<file path="src/rtl/gci_node_irq_pkg.sv">
// ============================================================================
// gci_node_irq_pkg - shared encodings and widths for the GCI node IRQ requester (rev 1.0)
// ============================================================================
`default_nettype none

package gci_node_irq_pkg;

  localparam int L_PRIO_W = 8;
  localparam int L_OVF_W  = 8;

  localparam logic [1:0] L_PARAM_NIRQ_STT_IDLE    = 2'd0;
  localparam logic [1:0] L_PARAM_NIRQ_STT_REQ     = 2'd1;
  localparam logic [1:0] L_PARAM_NIRQ_STT_SERVICE = 2'd2;

  typedef enum logic [1:0] {
    ST_IDLE    = L_PARAM_NIRQ_STT_IDLE,
    ST_REQ     = L_PARAM_NIRQ_STT_REQ,
    ST_SERVICE = L_PARAM_NIRQ_STT_SERVICE
  } nirq_state_e;

endpackage

`default_nettype wire

</file>
<file path="src/rtl/gci_sat_counter.sv">
// ============================================================================
// gci_sat_counter - saturating up-counter, synchronous clear has priority (rev 1.0)
// ============================================================================
`default_nettype none

module gci_sat_counter
  import gci_node_irq_pkg::*;
#(
  parameter int WIDTH = L_OVF_W
) (
  input  logic             clk,
  input  logic             rst_n,
  input  logic             inc,
  input  logic             clr,
  output logic [WIDTH-1:0] count
);

  always_ff @(posedge clk or negedge rst_n) begin
    if (!rst_n) begin
      count <= '0;
    end else if (clr) begin
      count <= '0;
    end else if (inc && (count != {WIDTH{1'b1}})) begin
      count <= count + 1'b1;
    end
  end

endmodule

`default_nettype wire

</file>
<file path="src/rtl/gci_node_irq_req.sv">
// ============================================================================
// gci_node_irq_req - node-side IRQ requester: pending latch, request FSM, cause snapshot (rev 1.0)
// ============================================================================
`default_nettype none

module gci_node_irq_req
  import gci_node_irq_pkg::*;
#(
  parameter int P_N_SRC = 4
) (
  input  logic                iCLOCK,
  input  logic                inRESET,
  input  logic [P_N_SRC-1:0]  iEVENT,
  input  logic                iCFG_REQ,
  input  logic [P_N_SRC-1:0]  iCFG_MASK,
  input  logic [L_PRIO_W-1:0] iCFG_PRIORITY,
  output logic [L_PRIO_W-1:0] oNODEINFO_PRIORITY,
  input  logic                iIRQ_BUSY,
  output logic                oIRQ,
  input  logic                iIRQ_ACK,
  output logic                oCAUSE_VALID,
  output logic [P_N_SRC-1:0]  oCAUSE,
  input  logic                iCAUSE_CLR,
  output logic [P_N_SRC-1:0]  oPENDING,
  output logic [L_OVF_W-1:0]  oOVF_COUNT
);

  nirq_state_e         state, state_nxt;
  logic [P_N_SRC-1:0]  mask;
  logic [P_N_SRC-1:0]  pending;
  logic [P_N_SRC-1:0]  cause;
  logic [L_PRIO_W-1:0] prio;
  logic                irq;
  logic                cause_valid;

  logic [P_N_SRC-1:0]  enabled;
  logic [P_N_SRC-1:0]  ackclr;
  logic [P_N_SRC-1:0]  lost;
  logic                req_ok;
  logic                ack_fire;
  logic                clr_fire;

  assign enabled  = pending & mask;
  assign req_ok   = |enabled;
  assign ack_fire = (state == ST_REQ) && iIRQ_ACK;
  assign clr_fire = (state == ST_SERVICE) && iCAUSE_CLR;
  assign ackclr   = ack_fire ? enabled : '0;
  // An event landing on a bit being acknowledged re-arms it rather than being lost.
  assign lost     = iEVENT & pending & ~ackclr;

  always_comb begin
    state_nxt = state;
    case (state)
      ST_IDLE: begin
        if (req_ok && !iIRQ_BUSY) state_nxt = ST_REQ;
      end
      ST_REQ: begin
        if (iIRQ_ACK)     state_nxt = ST_SERVICE;
        else if (!req_ok) state_nxt = ST_IDLE;
      end
      ST_SERVICE: begin
        if (iCAUSE_CLR) state_nxt = ST_IDLE;
      end
      default: state_nxt = ST_IDLE;
    endcase
  end

  always_ff @(posedge iCLOCK or negedge inRESET) begin
    if (!inRESET) begin
      state       <= ST_IDLE;
      irq         <= 1'b0;
      cause_valid <= 1'b0;
      pending     <= '0;
      cause       <= '0;
      mask        <= '0;
      prio        <= '0;
    end else begin
      state       <= state_nxt;
      irq         <= (state_nxt == ST_REQ);
      cause_valid <= (state_nxt == ST_SERVICE);
      pending     <= (pending & ~ackclr) | iEVENT;
      // Snapshot sees the mask of this cycle, so a same-cycle config write does not affect it.
      if (ack_fire) begin
        cause <= enabled;
      end else if (clr_fire) begin
        cause <= '0;
      end
      if (iCFG_REQ) begin
        mask <= iCFG_MASK;
        prio <= iCFG_PRIORITY;
      end
    end
  end

  gci_sat_counter #(
    .WIDTH (L_OVF_W)
  ) u_ovf_cnt (
    .clk   (iCLOCK),
    .rst_n (inRESET),
    .inc   (|lost),
    .clr   (iCFG_REQ),
    .count (oOVF_COUNT)
  );

  assign oIRQ               = irq;
  assign oCAUSE_VALID       = cause_valid;
  assign oCAUSE             = cause;
  assign oPENDING           = pending;
  assign oNODEINFO_PRIORITY = prio;

endmodule

`default_nettype wire

</file>
<file path="config.mk">
export PLATFORM = ihp-sg13g2
export DESIGN_NAME = gci_node_irq_req
export DESIGN_NICKNAME = d
export VERILOG_FILES = /design/src/rtl/gci_node_irq_pkg.sv /design/src/rtl/gci_sat_counter.sv /design/src/rtl/gci_node_irq_req.sv
export SDC_FILE = /design/constraint.sdc
export NUM_CORES = 1
export LEC_CHECK = 0
export CAP_MARGIN = 20
export CELL_PAD_IN_SITES_DETAIL_PLACEMENT = 0
export CELL_PAD_IN_SITES_GLOBAL_PLACEMENT = 1
export CORE_UTILIZATION = 50
export DETAILED_ROUTE_END_ITERATION = 8
export DONT_BUFFER_PORTS = 1
export PLACE_DENSITY_LB_ADDON = 0.12
export SLEW_MARGIN = 20
export SYNTH_ARGS = -nofsm -noshare
export SYNTH_HDL_FRONTEND = slang
export SYNTH_SLANG_ARGS = --single-unit
</file>
<file path="constraint.sdc">
create_clock -name iCLOCK -period 2.39 [get_ports iCLOCK]
set_input_delay 0.3585 -clock iCLOCK [delete_from_list [all_inputs] [get_ports iCLOCK]]
set_output_delay 0.3585 -clock iCLOCK [all_outputs]
set_load 0.01 [all_outputs]
</file>
# Yosys cells after proc, flatten, opt, wreduce, memory -nomap -nowiden
# Index checks and enable logic that the tools add are counted.
[totals]
reg_bits = 32
in_bits = 22
out_inout_bits = 26
wordCells = 40
[classes]
add_sub_neg = 1
eq_ne = 5
mux = 10
n_bitwise = 6
n_reduce_logical = 10
[op_table]
columns = ["operator", "count"]
rows = [
  ["4-bit AND", 4],
  ["8-bit 2-to-1 mux", 2],
  ["4-bit 2-to-1 mux", 3],
  ["8-bit by 1-bit adder with 8-bit output (second input constant)", 1],
  ["2-bit 2-to-1 mux", 4],
  ["8-bit != test (second input constant)", 1],
  ["4-bit OR reduction", 2],
  ["2-bit case mux with 3 select lines", 1],
  ["2-bit by 1-bit equality test with 1-bit output (second input constant)", 2],
  ["2-bit equality test (second input constant)", 2],
  ["1-bit logical AND", 4],
  ["4-bit inverter", 1],
  ["4-bit bitwise OR", 1],
  ["2-bit nonzero test", 2],
  ["2-bit zero test", 1],
  ["1-bit zero test", 1],
]

# Logic depth before layout (Yosys ltp)
# Gate-level depths: netlist of the first run.
[logic_depth]
depth_word = 9
mapped_depth = 8
ltp_nobuf = 5

# Hierarchy
# From an unflattened synthesis of the first run, not the netlist that was laid out.
[unflattened]
hier_cells = 127
area_unflattened_um2 = 2438.6
[modules_own_cells]
columns = ["module", "n_inst", "cells_per_inst", "area_per_inst_um2", "seq_area_each_um2"]
rows = [
  ["gci_node_irq_req", 1, 84, 1718.2, 1077.8],
  ["gci_sat_counter", 1, 43, 720.3, 391.9],
]

# Least setup slack after synthesis of the first run
# OpenSTA, ideal clock, no wires.
[synth_path]
kind = "input -> register"
startpoint = "input iIRQ_ACK"
endpoint = "register u_ovf_cnt.count[0]"
setup_ns = 0.118
t_arrival_ns = 1.078
t_required_ns = 2.272
slack_ns = 1.194
path_stages = 8
n_path_buf = 3
path_cell_list = "nand3b_1 > buf_4 > o21ai_1 > and4_1 > buf_8 > buf_16 > nor2b_2 > mux2_1"
[synth_between]
elab_chain_len = 7
[synth_rtl]
columns = ["element", "line_no", "text"]
rows = [
  ["start: declaration", "gci_node_irq_req.sv:20", "input logic iIRQ_ACK,"],
  ["1-bit logical AND", "gci_node_irq_req.sv:45", "assign ack_fire = (state == ST_REQ) && iIRQ_ACK;"],
  ["4-bit 2-to-1 mux", "gci_node_irq_req.sv:47", "assign ackclr = ack_fire ? enabled : '0;"],
  ["4-bit inverter", "gci_node_irq_req.sv:49", "assign lost = iEVENT & pending & ~ackclr;"],
  ["4-bit AND", "gci_node_irq_req.sv:49", ""],
  ["4-bit OR reduction", "gci_node_irq_req.sv:100", ".inc (|lost),"],
  ["1-bit logical AND", "gci_sat_counter.sv:23", "end else if (inc && (count != {WIDTH{1'b1}})) begin"],
  ["2-bit nonzero test (no line)", "-", ""],
  ["end signal: assignment", "gci_sat_counter.sv:24", "count <= count + 1'b1;"],
  ["end: declaration", "gci_sat_counter.sv:15", "output logic [WIDTH-1:0] count"],
]
# No other way between the ends.
# A chain may end at the register's enable or synchronous reset.

==> impl_results.md, run 1 <==
* Metal2 wire length at 2.36 mm
* Internal power at 0.970 mW
* Net Count, Synth at 157
* Clk buf depth at 2
* All-layer global routing usage at 5.50%
* # rows at 18
* Hold Path Depth at 1
* Relative slew slack at 89.4%
* Vias in the first global route at 984
* Max-fanout violation count at 0
* Critical path class: reg -> reg
* Post-Syn Instances at 135
* # nets final at 165
* Status: finished clean
* Worst hold path class: in -> reg
* Fin crit share at 62.4%
* Clock transition at the registers of the reported paths at 40 ps
* Vias/cell at 6.36
* Die width at 106 um
* Mapped Area at 2550 um^2
* # placed instances at 132
* Count of cell types in the netlist at 22
* Clock power share at 21.1%
* Area leader, netlist: dfrbpq_1
* Iter 0 DRT Violations at 41
* Net switching power at 0.227 mW
* I/O Pins at 48
* Commonest non-fill, non-tap cell in the layout: dfrbpq_1
* Worst EP required at 2480 ps
* Post-layout min period at 1490 ps
* Setup Skew at 2.70 ps
* Routed Antenna Nets at 0
* Startpoint type of the worst setup path: flip-flop
* Synth area leaders: dfrbpq_1, o21ai_1, mux2_1
* Initial antenna violation count at 0
* Vias at 909
* Setup Buffers After CTS at 0
* Core Box Area at 4830 um^2
* Clock root cell: buf_4
* Worst Setup End Kind: flip-flop
* Grt ovf at 0
* Drt wl/cell at 28.9 um
* CTS tree: built
* Synthesized area per cell at 18.9 um^2
* Hold WS at 194 ps
* Sw Ratio at 18.9%
* Multi-input gate area at 933 um^2
* Synth top area share at 57.6%
* Setup repair after global routing missed its margin: no
* Final hold vios at 0
* Yosys warning total at 1
* Share of power burned in combinational logic at 9.3%
* Max-Cap Viols at 0
* Area growth syn-to-layout at 2.28%
* Most frequent cells in the layout: dfrbpq_1, o21ai_1, nand2_1
* Measured slew at the worst slew-check pin at 266 ps
* Worst Path Max Fanout at 8
* Largest net degree at the start of global routing at 31
* Seq/Total Area, Yosys at 57.6%
* Die Ht at 106 um
* CTS sink count at 30
* Final setup fails at 0
* Setup TNS after final layout at 0 ps
* TritonCTS Buffers at 9
* Layout Utilization at 54.0%
* Worst Path Arrival at 1590 ps
* Share of layout cells above drive strength 1 at 6.99%
* Non-filler cells, final at 143
* Leak pwr at 153 nW
* Die area at 11300 um^2
* H-tree Lvls at 3
* Diodes inserted at 0
* # fillers at 261
* Initial Util at 52.8%
* DRT Wirelength at 4.14 mm
* Sequential cell area at 1470 um^2
* Reg power frac at 69.7%
* Routed length on Metal3 at 1.75 mm
* Port Buffers at 0
* Fin. max-slew vios at 0
* First-pass GRT wire length at 6.54 mm
* Worst VDD drop at 2770 uV
* Post-DP HPWL at 3.10 mm
* Achievable Freq at 670 MHz
* Pre-antenna DRT Iters at 4
* WL Metal4 at 26 um
* Power Density at 459 nW/um^2
* Top Metal Used: Metal4
* Cells on worst reg2reg path at 7
* Placer congestion estimate at 0.516
* Post-route DRC violation count at 0
* Post_cts resized at 0
* Tapcells at 0
* FF+latch count, synth at 30
* Clock insertion delay at the later pin of the skew report at 210 ps
* CTS Hold Buffers Added at 0
layout make-up:
class                      count  area share [%]
sequential                    30            56.3
inverter                       8            1.67
timing repair buffer           3           0.834
multi-input combinational     91            35.7
clock buffer                   9            5.01
clock inverter                 2           0.417
flip-flops by register name, indices dropped and copies added (netlist names):
| signal | flops |
|---|---|
| oIRQ | 1 |
| mask | 4 |
| oCAUSE_VALID | 1 |
| oPENDING | 4 |
| oNODEINFO_PRIORITY | 8 |
| u_ovf_cnt.count | 8 |
| oCAUSE | 4 |
synth_stat cells, drive strengths merged:
library cell  count
nand3             2
nand2b            7
buf               6
and4              2
nand3b            3
or3               5
and2              9
a21oi             5
nand2            15
inv               8
mux2              9
nor2b             3
or2               1
dfrbpq           30
a221oi            1
o21ai            25
nand4             3
nor2              1
through the flow:
stage	power, mW	worst slack [ps]	area (um^2)
floorplan	0.936	1190	2550
finish	1.20	899	2610
CTS	1.21	900	2610
detailed placement	0.954	831	2470
global route	1.25	757	2610
global placement	0.951	895	2470
worst paths after layout:
path                            startpoint                 end  slack (ps)
worst max-delay path                  oIRQ  u_ovf_cnt.count[2]         900
min in group asynchronous          inRESET  u_ovf_cnt.count[7]         240
max in group asynchronous          inRESET           oCAUSE[0]        2120
worst max register to register        oIRQ  u_ovf_cnt.count[2]         900
worst min-delay path              iCFG_REQ  u_ovf_cnt.count[3]         190
worst min register to register   oCAUSE[0]           oCAUSE[0]         320
per-layer routing:
layer	track usage, %	up-vias
Metal4	0	0
Metal2	14.5	398
Metal1	-	501
Metal5	0	-
Metal3	8.27	10
power groups by stage:
stage	Sequential, mW	Combinational, mW	Clock, mW
final	0.834	0.111	0.252
after global routing	0.843	0.126	0.281
after CTS	0.837	0.111	0.261
after detailed placement	0.843	0.111	0
after global placement	0.842	0.109	0
after floorplan	0.824	0.112	0
logic make-up after synthesis:
kind of cell | count (synthesis) | share of synthesized area [%]
flip-flops | 30 | 57.6
AND/OR/NAND/NOR | 51 | 18.9
buffers and inverters | 14 | 5.83
multiplexers | 9 | 6.40
AO/OA/AOI/OAI | 31 | 11.2
critical path: stages, from the launching register on:
cell and delay (ps):
dfrbpq_1 250, nand3b_1 160, buf_1 180, o21ai_1 120, and4_1 270, buf_1 200, or3_1 130, a21oi_1 60
Note: power is estimated with default switching activity, not from simulation.
==> inputs of run 2 (changes only) <==
--- a/config.mk
+++ b/config.mk
@@ -8,7 +8,7 @@
 export CAP_MARGIN = 20
 export CELL_PAD_IN_SITES_DETAIL_PLACEMENT = 0
 export CELL_PAD_IN_SITES_GLOBAL_PLACEMENT = 1
-export CORE_UTILIZATION = 50
+export CORE_UTILIZATION = 43
 export DETAILED_ROUTE_END_ITERATION = 8
 export DONT_BUFFER_PORTS = 1
 export PLACE_DENSITY_LB_ADDON = 0.12
==> constraint.sdc (replaced) <==
create_clock -name iCLOCK -period 1.3 [get_ports iCLOCK]
set_input_delay 0.195 -clock iCLOCK [delete_from_list [all_inputs] [get_ports iCLOCK]]
set_output_delay 0.195 -clock iCLOCK [all_outputs]
set_load 0.01 [all_outputs]
==> run 2 against run 1 <==
Register-to-register slack got worse by 760 ps. Critical endpoint is now u_ovf_cnt.count[4]. Sequential cell count unchanged. Largest cell class unchanged. Worst hold slack got worse by 170 ps. First-iteration DRC count increased by 22%. Via count increased by 4.7%. Core utilization decreased by 7.7 points. Setup slack got worse by 760 ps. Final cell count increased by 5.6%. Clock-buffer cell count unchanged. Sequential power increased by 80%.
==> impl_results.md, run 2 (synthesis gave the netlist of run 1 again) <==
* Setup Skew at 2.62 ps
* PnR worst setup slack at 136 ps
* Layout Utilization at 46.3%
* First-pass GRT wire length at 6.90 mm
* Design area at 2670 um^2
* Post-DP HPWL at 3.33 mm
* Worst EP required at 1390 ps
* Critical path class: reg -> reg
* DRT Wirelength at 4.37 mm
* Final hold vios at 0
* Startpoint type of the worst setup path: flip-flop
* Post-route DRC violation count at 0
* Metal4 usage at 0%
* Routing usage on Metal3 at 8.30%
* Post-placement cell area at 2530 um^2
* Clk buf depth at 2
* All-layer global routing usage at 5.34%
* Routed Antenna Nets at 0
* # nets final at 173
* Grt ovf at 0
* Most frequent cells in the layout: dfrbpq_1, o21ai_1, nand2_1
* Largest net degree at the start of global routing at 31
* Achievable Freq at 859 MHz
* Die width at 112 um
* Busiest grt layer: Metal2
* Pre-antenna DRT Iters at 4
* Setup TNS after final layout at 0 ps
* I/O Pins at 48
* Initial antenna violation count at 0
* Post-place setup slack at 74.9 ps
* CTS sink count at 30
* Setup Buffers After CTS at 0
* Port Buffers at 0
* Status: finished clean
* Placer congestion estimate at 0.479
* # placed instances at 140
* CTS Hold Buffers Added at 0
* Max-fanout violation count at 0
* Post-layout min period at 1160 ps
* Final setup fails at 0
* Power Density at 834 nW/um^2
* TritonCTS Buffers at 9
* GR Layer Usage Metal2 at 13.7%
* Commonest non-fill, non-tap cell in the layout: dfrbpq_1
* Vias at 952
* Vias/cell at 6.30
* Worst VDD drop at 7950 uV
* Area growth syn-to-layout at 4.77%
* CTS tree: built
* Worst Path Arrival at 1260 ps
* Iter 0 DRT Violations at 50
* Measured slew at the worst slew-check pin at 158 ps
* Worst hold path class: in -> reg
* Core Box Area at 5770 um^2
* Relative slew slack at 93.7%
* Clock transition at the registers of the reported paths at 40 ps
* Vias in the first global route at 1013
* Clock insertion delay at the later pin of the skew report at 220 ps
* Clock root cell: buf_4
* Worst Setup End Kind: flip-flop
* Fin. max-slew vios at 0
* Diodes inserted at 0
* Fin crit share at 89.5%
* Post_cts resized at 0
* Leak pwr at 205 nW
* # rows at 20
* Drt wl/cell at 29.0 um
* Die area at 12500 um^2
* Initial Util at 44.2%
* Tapcells at 0
* Setup repair after global routing missed its margin: no
* PnR Total Power at 2.23 mW
* Share of layout cells above drive strength 1 at 8.61%
* Max-Cap Viols at 0
* Die Ht at 112 um
* Non-filler cells, final at 151
* Worst Path Max Fanout at 8
* H-tree Lvls at 3
* Hold WS at 27.4 ps
[run 2: cell count changes in the layout (fill, tap and decap cells not counted), sizes merged]
| cell | before | now |
|---|---|---|
| buf | 12 | 20 |
[run 2: layout make-up]
cell class / instances / area, um^2
Clock inverter: 2 / 10.9
Timing Repair Buffer: 11 / 85.3
Multi-Input combinational cell: 91 / 933
Sequential cell: 30 / 1470
Fill cell: 345 / 3100
Inverter: 8 / 43.5
Clock buffer: 9 / 131
[run 2: power breakdown]
group | internal [mW] | switching (mW)
logic | 0.123 | 0.138
clock network | 0.257 | 0.214
registers | 1.42 | 0.0773
total | 1.80 | 0.429
[run 2: critical path, cell delays in order (launching register included)]
cell and delay [ps]:
dfrbpq_1 170, nand3b_1 120, buf_2 140, o21ai_1 110, and4_1 190, buf_1 140, o21ai_1 90, a21oi_1 70
[run 2: layer usage]
metal | up-vias | wire length (um)
Metal3 | 7 | 1950
Metal2 | 425 | 2410
Metal5 | - | 0
Metal1 | 520 | -
Metal4 | 0 | 18
[run 2: final timing paths]
check	from	end	slack [ps]	depth (start not counted)
worst max register to register	oCAUSE_VALID	u_ovf_cnt.count[4]	140	7
worst min register to register	oCAUSE[1]	oCAUSE[1]	310	2
max in group asynchronous	inRESET	oCAUSE[0]	1200	0
worst max-delay path	oCAUSE_VALID	u_ovf_cnt.count[4]	140	7
worst min-delay path	iCFG_REQ	u_ovf_cnt.count[1]	30	1
min in group asynchronous	inRESET	u_ovf_cnt.count[2]	70	0
==> inputs of run 3 (changes only) <==
--- a/config.mk
+++ b/config.mk
@@ -8,10 +8,11 @@
 export CAP_MARGIN = 20
 export CELL_PAD_IN_SITES_DETAIL_PLACEMENT = 0
 export CELL_PAD_IN_SITES_GLOBAL_PLACEMENT = 1
-export CORE_UTILIZATION = 43
+export CORE_UTILIZATION = 50
 export DETAILED_ROUTE_END_ITERATION = 8
 export DONT_BUFFER_PORTS = 1
 export PLACE_DENSITY_LB_ADDON = 0.12
+export SKIP_CTS_REPAIR_TIMING = 1
 export SLEW_MARGIN = 20
 export SYNTH_ARGS = -nofsm -noshare
 export SYNTH_HDL_FRONTEND = slang
==> constraint.sdc (replaced) <==
create_clock -name iCLOCK -period 1.35 [get_ports iCLOCK]
set_input_delay 0.2025 -clock iCLOCK [delete_from_list [all_inputs] [get_ports iCLOCK]]
set_output_delay 0.2025 -clock iCLOCK [all_outputs]
set_load 0.01 [all_outputs]
==> run 3 against run 2 <==
Setup slack worse by 4.1 ps. Fmax is 4.4% lower. Via count is 2.0% higher. Clock skew is 1.4 ps higher. Wire length is 0.98% higher. Critical path type unchanged. Critical endpoint is now u_ovf_cnt.count[0]. Largest cell class unchanged.
==> impl_results.md, run 3 (synthesis gave the netlist of run 1 again) <==
* Placer congestion estimate at 0.513
* Post-placement cell area at 2490 um^2
* Post-layout min period at 1220 ps
* Port Buffers at 0
* Routing usage on Metal3 at 8.73%
* Share of layout cells above drive strength 1 at 9.33%
* Fin. max-slew vios at 0
* PnR Total Power at 2.15 mW
* Worst hold path class: in -> reg
* Worst Setup End Kind: flip-flop
* Post-DP HPWL at 3.34 mm
* Vias in the first global route at 984
* CTS tree: built
* Largest net degree at the start of global routing at 31
* Non-filler cells, final at 150
* Core Box Area at 4830 um^2
* Drt wl/cell at 29.4 um
* TritonCTS Buffers at 9
* GR Layer Usage Metal2 at 14.6%
* Worst VDD drop at 3570 uV
* Vias/cell at 6.47
* Setup repair after global routing missed its margin: no
* Achievable Freq at 821 MHz
* First-pass GRT wire length at 6.78 mm
* Power Density at 805 nW/um^2
* # rows at 18
* Max-Cap Viols at 0
* Worst Path Arrival at 1310 ps
* RR Endpoint: u_ovf_cnt.count[0]
* Measured slew at the worst slew-check pin at 168 ps
* Area growth syn-to-layout at 4.77%
* # placed instances at 135
* Fin crit share at 90.2%
* Routed Antenna Nets at 0
* Grt ovf at 0
* All-layer global routing usage at 5.65%
* Setup Skew at 4.03 ps
* Design area at 2670 um^2
* Initial Util at 52.8%
* Status: finished clean
* Final hold vios at 0
* CTS sink count at 30
* Leak pwr at 150 nW
* DRT Wirelength at 4.42 mm
* Startpoint type of the worst setup path: flip-flop
* Iter 0 DRT Violations at 43
* Commonest non-fill, non-tap cell in the layout: dfrbpq_1
* Clock insertion delay at the later pin of the skew report at 210 ps
* # nets final at 172
* Relative slew slack at 93.3%
* Reg2Reg Setup Slack at 130 ps
* Vias at 971
* Worst Setup SP: oCAUSE_VALID
* Clk buf depth at 2
* Worst setup endpoint: u_ovf_cnt.count[0]
* Die Ht at 106 um
* Busiest grt layer: Metal2
* Metal4 usage at 0%
* I/O Pins at 48
* Worst Path Max Fanout at 8
* Initial antenna violation count at 0
* Die width at 106 um
* Cells on worst reg2reg path at 7
* Post-route DRC violation count at 0
* Critical path class: reg -> reg
* Max-fanout violation count at 0
* Tapcells at 0
* Setup TNS after final layout at 0 ps
* Most frequent cells in the layout: dfrbpq_1, o21ai_1, nand2_1
* RR Startpoint: oCAUSE_VALID
* Worst EP required at 1450 ps
* Pre-antenna DRT Iters at 4
* H-tree Lvls at 3
* Clock root cell: buf_4
* Diodes inserted at 0
* Die area at 11300 um^2
* Clock transition at the registers of the reported paths at 40 ps
* Final setup fails at 0
-- run 3: cell types whose count changed in the layout (fill, tap and decap cells not counted), sizes merged --
cell	delta
buf	-1
-- run 3: worst min-delay path by stage --
stage	cells past startpoint	from	to
after floorplan	1	iCAUSE_CLR	oCAUSE_VALID
after global placement	1	iCFG_REQ	u_ovf_cnt.count[2]
after detailed placement	1	iCFG_REQ	u_ovf_cnt.count[3]
after CTS	1	iCFG_REQ	u_ovf_cnt.count[2]
after global routing	1	iCFG_REQ	u_ovf_cnt.count[2]
final	1	iCFG_REQ	u_ovf_cnt.count[2]
-- run 3: final cells by class --
cell class	count	area [um^2]
Multi-Input combinational cell	91	934
Clock inverter	2	10.9
Inverter	8	43.5
Sequential cell	30	1470
Timing Repair Buffer	10	83.5
Fill cell	259	2160
Clock buffer	9	131
-- run 3: worst max-delay path, cell delays in order (launching register included) --
cell and delay (ps):
dfrbpq_1 180, nand3b_1 120, buf_2 140, o21ai_1 90, and4_2 250, buf_2 150
nor2b_2 50, mux2_1 120
-- run 3: where the power goes --
part / switching (mW) / internal (mW) / total (mW)
clock: 0.205 / 0.248 / 0.453
combinational: 0.125 / 0.118 / 0.243
sequential: 0.0858 / 1.37 / 1.45
-- run 3: routing by layer --
layer | wire, um | share of wire [%]
Metal2 | 2440 | 55
Metal3 | 1930 | 44
Metal4 | 42 | 0.95
Metal5 | 0 | 0
-- run 3: metrics by stage --
step	hold WS (ps)	utilization (%)	worst slack [ps]
5_1_grt	29.2	55.3	5.15
3_3_place_gp	265	51.6	102
3_5_place_dp	266	51.6	77.6
2_1_floorplan	284	-	265
4_1_cts	43.6	54.5	68.6
6_report	41.6	55.3	132
